<file path="config.mk">
export PLATFORM = asap7
export DESIGN_NAME = pla_or_programmer
export DESIGN_NICKNAME = d
export VERILOG_FILES = /design/src/rtl/pla_pkg.sv /design/src/rtl/pla_onehot_dec.sv /design/src/rtl/pla_or_programmer.sv
export SDC_FILE = /design/constraint.sdc
export NUM_CORES = 1
export LEC_CHECK = 0
export BUFFER_PORTS_ARGS = -buffer_cell BUFx2_ASAP7_75t_R
export CAP_MARGIN = 0
export CORE_UTILIZATION = 40
export CORNER = TC
export DETAILED_ROUTE_END_ITERATION = 8
export GPL_ROUTABILITY_DRIVEN = 0
export GPL_TIMING_DRIVEN = 1
export PLACE_DENSITY = 0.67
export SETUP_SLACK_MARGIN = 5.0
export SLEW_MARGIN = 20
export SYNTH_ARGS = -nofsm -noshare
export SYNTH_HDL_FRONTEND = slang
export SYNTH_SLANG_ARGS = --single-unit
</file>
<file path="constraint.sdc">
# times in ps, capacitances in fF
create_clock -name clk -period 200 [get_ports clk]
set_input_delay 40 -clock clk [delete_from_list [all_inputs] [get_ports clk]]
set_output_delay 40 -clock clk [all_outputs]
set_load 3 [all_outputs]
</file>
<file path="src/rtl/pla_pkg.sv">
// Shared types and default sizes for the PLA OR-plane configuration path.
package pla_pkg;

    localparam int PLA_NUM_INPUTS  = 5;
    localparam int PLA_NUM_OUTPUTS = 4;

    typedef enum logic [2:0] {
        IDLE,
        LOAD,
        SETUP,
        STROBE,
        HOLD,
        DONE
    } pla_prog_state_t;

endpackage

</file>
<file path="src/rtl/pla_onehot_dec.sv">
// Index-to-one-hot decoder driving the per-cell write enables.
module pla_onehot_dec
    import pla_pkg::*;
#(
    parameter int NUM_OUTPUTS = PLA_NUM_OUTPUTS,
    parameter int IDX_W       = 2
)(
    input  logic [IDX_W-1:0]       idx,
    input  logic                   en,
    output logic [NUM_OUTPUTS-1:0] onehot
);

    always_comb begin
        onehot = '0;
        for (int i = 0; i < NUM_OUTPUTS; i++) begin
            onehot[i] = en && (idx == IDX_W'(i));
        end
    end

endmodule

</file>
<file path="src/rtl/pla_or_programmer.sv">
// Streams select words into the OR-plane cells, one cell at a time,
// keeping the select bus stable around every write-enable pulse.
module pla_or_programmer
    import pla_pkg::*;
#(
    parameter int NUM_INPUTS  = PLA_NUM_INPUTS,
    parameter int NUM_OUTPUTS = PLA_NUM_OUTPUTS,
    localparam int IDX_W = (NUM_OUTPUTS > 1) ? $clog2(NUM_OUTPUTS) : 1
)(
    input  logic                   clk,
    input  logic                   rst_n,
    input  logic                   start,
    input  logic                   abort,
    input  logic                   cfg_valid,
    output logic                   cfg_ready,
    input  logic [NUM_INPUTS-1:0]  cfg_data,
    output logic [NUM_INPUTS-1:0]  sel_o,
    output logic [NUM_OUTPUTS-1:0] wen_o,
    output logic                   busy,
    output logic                   done,
    output logic [IDX_W-1:0]       cur_cell
);

    localparam logic [IDX_W-1:0] LAST = IDX_W'(NUM_OUTPUTS - 1);

    pla_prog_state_t         state, state_nx;
    logic [IDX_W-1:0]        idx, idx_nx;
    logic [NUM_INPUTS-1:0]   sel;
    logic                    load_sel;
    logic [NUM_OUTPUTS-1:0]  wen_dec;

    always_comb begin
        state_nx = state;
        idx_nx   = idx;
        load_sel = 1'b0;
        if (state != IDLE && abort) begin
            state_nx = IDLE;
            idx_nx   = '0;
        end else begin
            unique case (state)
                IDLE: begin
                    if (start) begin
                        state_nx = LOAD;
                        idx_nx   = '0;
                    end
                end
                LOAD: begin
                    if (cfg_valid) begin
                        state_nx = SETUP;
                        load_sel = 1'b1;
                    end
                end
                SETUP:  state_nx = STROBE;
                STROBE: state_nx = HOLD;
                HOLD: begin
                    if (idx == LAST) begin
                        state_nx = DONE;
                    end else begin
                        state_nx = LOAD;
                        idx_nx   = idx + 1'b1;
                    end
                end
                DONE: begin
                    state_nx = IDLE;
                    idx_nx   = '0;
                end
                default: begin
                    state_nx = IDLE;
                    idx_nx   = '0;
                end
            endcase
        end
    end

    // Decode from the next state so the enable is a clean flop output in STROBE.
    pla_onehot_dec #(
        .NUM_OUTPUTS (NUM_OUTPUTS),
        .IDX_W       (IDX_W)
    ) u_dec (
        .idx    (idx_nx),
        .en     (state_nx == STROBE),
        .onehot (wen_dec)
    );

    always_ff @(posedge clk or negedge rst_n) begin
        if (!rst_n) begin
            state <= IDLE;
            idx   <= '0;
            sel   <= '0;
            wen_o <= '0;
        end else begin
            state <= state_nx;
            idx   <= idx_nx;
            wen_o <= wen_dec;
            if (load_sel) begin
                sel <= cfg_data;
            end
        end
    end

    assign sel_o     = sel;
    assign cfg_ready = (state == LOAD);
    assign busy      = (state != IDLE);
    assign done      = (state == DONE);
    assign cur_cell  = idx;

endmodule

</file>
Yosys cells after proc, flatten, opt, wreduce, memory -nomap -nowiden
Cells that the tools add are included.

cells by class
  add/subtract/negate cells = 1
  mux-type cells = 12
  eq/ne operators = 10
  reduce and logical (&&, ||, !) cells = 9

operators by type and width
  operator                                       number
  one-hot mux 3 bit (5 select lines)             1
  two-way mux 3 bit                              4
  == test 3 x 2 -> 1 bit, second input constant  3
  == test 2 bit, second input constant           3
  == test 3 bit, second input constant           2
  two-way mux 2 bit                              3
  one-hot mux 2 bit (3 select lines)             1
  logical AND 1 bit                              5
  == test 3 x 1 -> 1 bit, second input constant  1
  zero test 3 bit                                1
  two-way mux 1 bit                              3
  nonzero test 3 bit                             1
  OR reduction 3 bit                             1
  adder 2 x 1 -> 2 bit, second input constant    1
  == test 2 x 1 -> 1 bit, second input constant  1
  zero test 2 bit                                1

word-level totals
  register bits = 14
  output and inout port bits = 14
  bits of input ports = 10

Depth between registers and ports, before layout
  word-level depth = 6
  mapped depth = 4

Modules after synthesis
From an unflattened synthesis, not the netlist that was laid out.

second synthesis, totals
  cell total of the unflattened synthesis = 73
  area total of the unflattened synthesis = 10.439 um^2

modules (own cells, without submodules)
  module             seq. area each (um^2)  instances  cells each  area an instance (um^2)
  pla_or_programmer  5.307                  1          67          9.929
  pla_onehot_dec     0.000                  1          6           0.510

Worst setup path before layout
OpenSTA, ideal clock, no wires.

  kind = register to register
  start point = reg state[2]
  end point = reg wen_o[1]
  setup time = 20.4 ps
  stages on the path, launching flop included = 5
  clock period less this slack = 193.7 ps
  path slack = 6.3 ps
  arrival = 173.3 ps
  buffers on the path = 1
  cell sequence = DFFASRHQNx1 > BUFx6f > AND4x2 > AO221x1 > AND3x2

between the ends
  cells in the longest elaborated chain, start to end = 6
  elaborated cells on any way between the ends = 17
  those cells by class = eq/ne (6); mux (6); reduce/logical (5)

RTL lines
  what                                                                     line                     RTL
  start, declared                                                          pla_or_programmer.sv:26  pla_prog_state_t state, state_nx;
  start signal, assigned                                                   pla_or_programmer.sv:92  state <= state_nx;
  == test 3 x 1 -> 1 bit / == test 3 x 2 -> 1 bit (equally long branches)  pla_or_programmer.sv:40  unique case (state)
  OR reduction 3 bit (no line)                                             --
  one-hot mux 2 bit (3 select lines)                                       pla_or_programmer.sv:40
  two-way mux 2 bit                                                        pla_or_programmer.sv:36  if (state != IDLE && abort) begin
  == test 2 x 1 -> 1 bit                                                   pla_onehot_dec.sv:16     onehot[i] = en && (idx == IDX_W'(i));
  logical AND 1 bit *                                                      pla_onehot_dec.sv:16
  via u_dec.onehot[1]                                                      pla_onehot_dec.sv:10     output logic [NUM_OUTPUTS-1:0] onehot
  end signal, assigned                                                     pla_or_programmer.sv:94  wen_o <= wen_dec;
  end, declared                                                            pla_or_programmer.sv:18  output logic [NUM_OUTPUTS-1:0] wen_o,

Mark *: on every way through the listed nets, which the timed path passes. The rest lies on a longest branch.
A chain may end at the register's enable or synchronous reset.

Final worst setup path
  start point = reg state[2]
  end point = out done

between the ends
  cells in the longest elaborated chain, start to end = 1

RTL lines
  what           line                      RTL
  == test 3 bit  pla_or_programmer.sv:104  assign done = (state == DONE);
  end, declared  pla_or_programmer.sv:20   output logic done,

No other way between the ends.

==> out/results.md <==
| Metric | Value | Unit |
|---|---|---|
| Area enclosed by the die boundary | 52.14 | um2 |
| I/O pin count | 24 | - |
| Critical path fanouts, max | 4 | - |
| Number of clock sinks seen by CTS | 14 | - |
| Layout-stage area growth over the synthesis result | 66.84 | % |
| M4 capacity usage during global routing | 0.02377 | - |
| Half-perimeter wire length after detailed placement | 157.9 | um |
| Core Util, Final | 0.6842 | - |
| TritonCTS clock tree | built | - |
| Maximum clock frequency | 4435 | MHz |
| R2R Path Start | state[0] | - |
| Cell type with the largest total area after synthesis | DFFASRHQNx1_ASAP7_75t_R | - |
| Yosys warnings | 1 | - |
| Core area | 26.59 | um2 |
| DRC violations left | 0 | - |
| Maximum resistive drop on vdd | 0.008215 | V |
| Cell depth of the worst flop-to-flop path | 5 | - |
| Global-route wire length before repair | 407 | um |
| TritonCTS buffer count | 3 | - |
| Period Utilization, post-route | 1.127 | - |
| Number of endpoints failing setup at the final stage | 17 | - |
| Pin count of the biggest net entering global routing | 15 | - |
| Number of global-route vias before repair | 943 | - |
| Critical path buffers and inverters | 3 | - |
| Crit path required time | 160 | ps |
| Average wire per cell in the routed design | 1.378 | um |
| Number of max-capacitance violations reported | 0 | - |
| M2 track demand over resource | 0.1316 | - |
| Clock root cell | BUFx2_ASAP7_75t_R | - |
| Synth Instances | 76 | - |
| Cell Rows | 19 | - |
| Most common library cell in the layout ignoring fill and taps | BUFx2_ASAP7_75t_R | - |
| Vias per std cell | 5.522 | - |
| Violation count after the first detailed-route iteration | 15 | - |
| Standby leakage power | 17.23 | nW |
| Global-route usage over all layers | 0.06099 | - |
| Effective utilization at floorplan | 0.4101 | - |
| Highest-utilization routing layer at the global route stage | M2 | - |
| Worst setup slack after layout | -25.49 | ps |
| Total wire length | 248 | um |
| Most frequent cells in the layout | 23 x BUFx2_ASAP7_75t_R, 20 x BUFx3_ASAP7_75t_R, 14 x DFFASRHQNx1_ASAP7_75t_R, 14 x TIEHIx1_ASAP7_75t_R, 13 x INVx1_ASAP7_75t_R | - |
| Synthesized area divided by synthesized cell count | 0.1435 | um2 |
| R2r endpoint | wen_o[0] | - |
| Diodes inserted | 0 | - |
| Maximum single-stage delay on the critical path | 64 | ps |
| Kind of critical path | reg2out | - |
| Register bit count reported by yosys | 14 | - |
| Worst-skew pair later-pin latency | 42 | ps |
| DR vias | 994 | - |
| Antenna violation net count after detailed routing | 0 | - |
| Failing checks | negative setup slack | - |
| Proportion of netlist area held by the largest area contributor | 0.4866 | - |
| Number of distinct library cell variants in the gate-level netlist after synthesis | 25 | - |
| Seq/Total Area, Yosys | 0.4866 | - |
| Number of hold violations in the final report | 0 | - |
| Critical-path top delay cell | DFFASRHQNx1_ASAP7_75t_R | - |
| Final-stage net count | 153 | - |
| Clock Skew | 3.373 | ps |
| Router iterations before antenna repair | 2 | - |
| Die span in y | 7.221 | um |
| Worst-margin pin slew | 61.36 | ps |
| GRT Residual Overflow | 0 | - |
| Max_slew headroom | 0.8083 | - |
| Top cell family by delay on the critical path | flip-flops | - |
| Number of slew-limit violations in the final report | 0 | - |
| Type of destination of the critical path | output pin | - |
| Run status | complete, but fails checks | - |
| Cells along the critical path | BUFx6f > INVx4 > AND3x1 > BUFx3 | - |
| Critical Path Start Type | flip-flop | - |
| Netlist Area Pre-Place | 10.91 | um2 |
| Power density over the cells | 20,440 | mW/mm2 |
| CTS max path bufs | 2 | - |
| Number of buffers inserted by port buffering | 23 | - |
| Dominant cells by area after synthesis | DFFASRHQNx1_ASAP7_75t_R 49%, INVx1_ASAP7_75t_R 6.8%, OA21x2_ASAP7_75t_R 5.6% | - |
| Clock period minus worst slack | 225.5 | ps |
| H-tree levels | 1 | - |
| Fraction of layout cells with a size suffix above 1 | 0.5845 | - |
| Setup repair after global routing missed its margin | yes | - |
| M3 track utilization from global routing | 0.1217 | - |
| Clock input transition at the sequential cells of the worst setup and hold paths | 26 | ps |
| Width of the die | 7.221 | um |
| Hold WC Path Type | in2async | - |
| Pwr Total | 372.0 | uW |
| Arrival time of data at the critical path endpoint | 185 | ps |
| Worst R2R Setup Slack | -21 | ps |
cell families after synthesis:
| logic type | synth area share |
|---|---|
| AOI/OAI and AO/OA | 0.1604 |
| xor gates and xnor gates | 0.01471 |
| buffers and inverters | 0.1016 |
| DFF | 0.4866 |
| other | 0.004011 |
| and+or+nand+nor | 0.2326 |
stage by stage:
| stage | hold slack [ps] | TNS, ps | instance area, um2 | instances | setup slack, ps |
|---|---|---|---|---|---|
| CTS | 12.61 | -179.8 | 17.61 | 176 | -24.27 |
| detailed placement | 48.34 | -13.12 | 14.62 | 154 | -2.911 |
| finish | 12.38 | -212.8 | 18.20 | 180 | -25.49 |
| global route | 11.53 | -293.1 | 18.20 | 180 | -31.02 |
| floorplan | 18.84 | 0 | 11.47 | 89 | 6.300 |
| global placement | 47.44 | 0 | 14.62 | 154 | 0.2009 |
worst max path at each step:
stage,startpoint,endpoint,depth (start not counted)
2_1_floorplan,state[2],wen_o[1],4
6_report,state[2],done,4
5_1_grt,state[1],busy,4
3_3_place_gp,state[0],sel_o[3],3
3_5_place_dp,state[0],sel_o[4],3
4_1_cts,state[2],done,4
state kept, by name, indices dropped and copies added, names as in the netlist:
name / cells
cur_cell: 2
sel_o: 5
state: 3
wen_o: 4
layout make-up:
cell class / count / area [um2]
tap: 38 / 1.108
sequential: 14 / 5.307
clock buffer: 4 / 0.3937
fill: 129 / 8.398
timing repair buffer: 52 / 5.045
inverter: 17 / 0.8748
tie: 14 / 0.6124
multi-input combinational: 41 / 4.855
worst reg2reg max path, stage by stage, from the launching register on:
cell	delay (ps)
DFFASRHQNx1_ASAP7_75t_R	76
BUFx3_ASAP7_75t_R	28
BUFx6f_ASAP7_75t_R	18
BUFx6f_ASAP7_75t_R	16
AND4x2_ASAP7_75t_R	40
AND3x2_ASAP7_75t_R	30
power by group:
group          internal, mW  switching (mW)
registers            0.0911         0.00827
clock network        0.0320          0.0259
logic                 0.118          0.0971
per-layer routing:
layer,part of all wire,routed length (um),up-vias
M1,-,-,377
M2,0.36,89,528
M3,0.48,119,69
M4,0.11,28,20
M5,0.044,11,0
M6,0,0,0
M7,0,0,-
cell usage after synthesis (all sizes together):
cell	n
OAI22	1
BUF	3
INV	17
OA211	3
NAND2	3
AND4	2
AO21	2
AND5	1
AOI21	1
AND3	6
AO221	1
TIEHI	1
OA21	6
OR2	2
XNOR2	1
AND2	3
OR3	2
OR5	5
NOR2	1
AOI221	1
DFFASRHQN	14
timing repair:
item	in CTS	in global routing
gates resized for setup	27	5
hold buffers	1	0
pin swaps	7	12
endpoints found under the hold margin	14	0
endpoints found under the setup margin	14	18
setup buffers	17	5
Note: power is estimated with default switching activity, not from simulation.
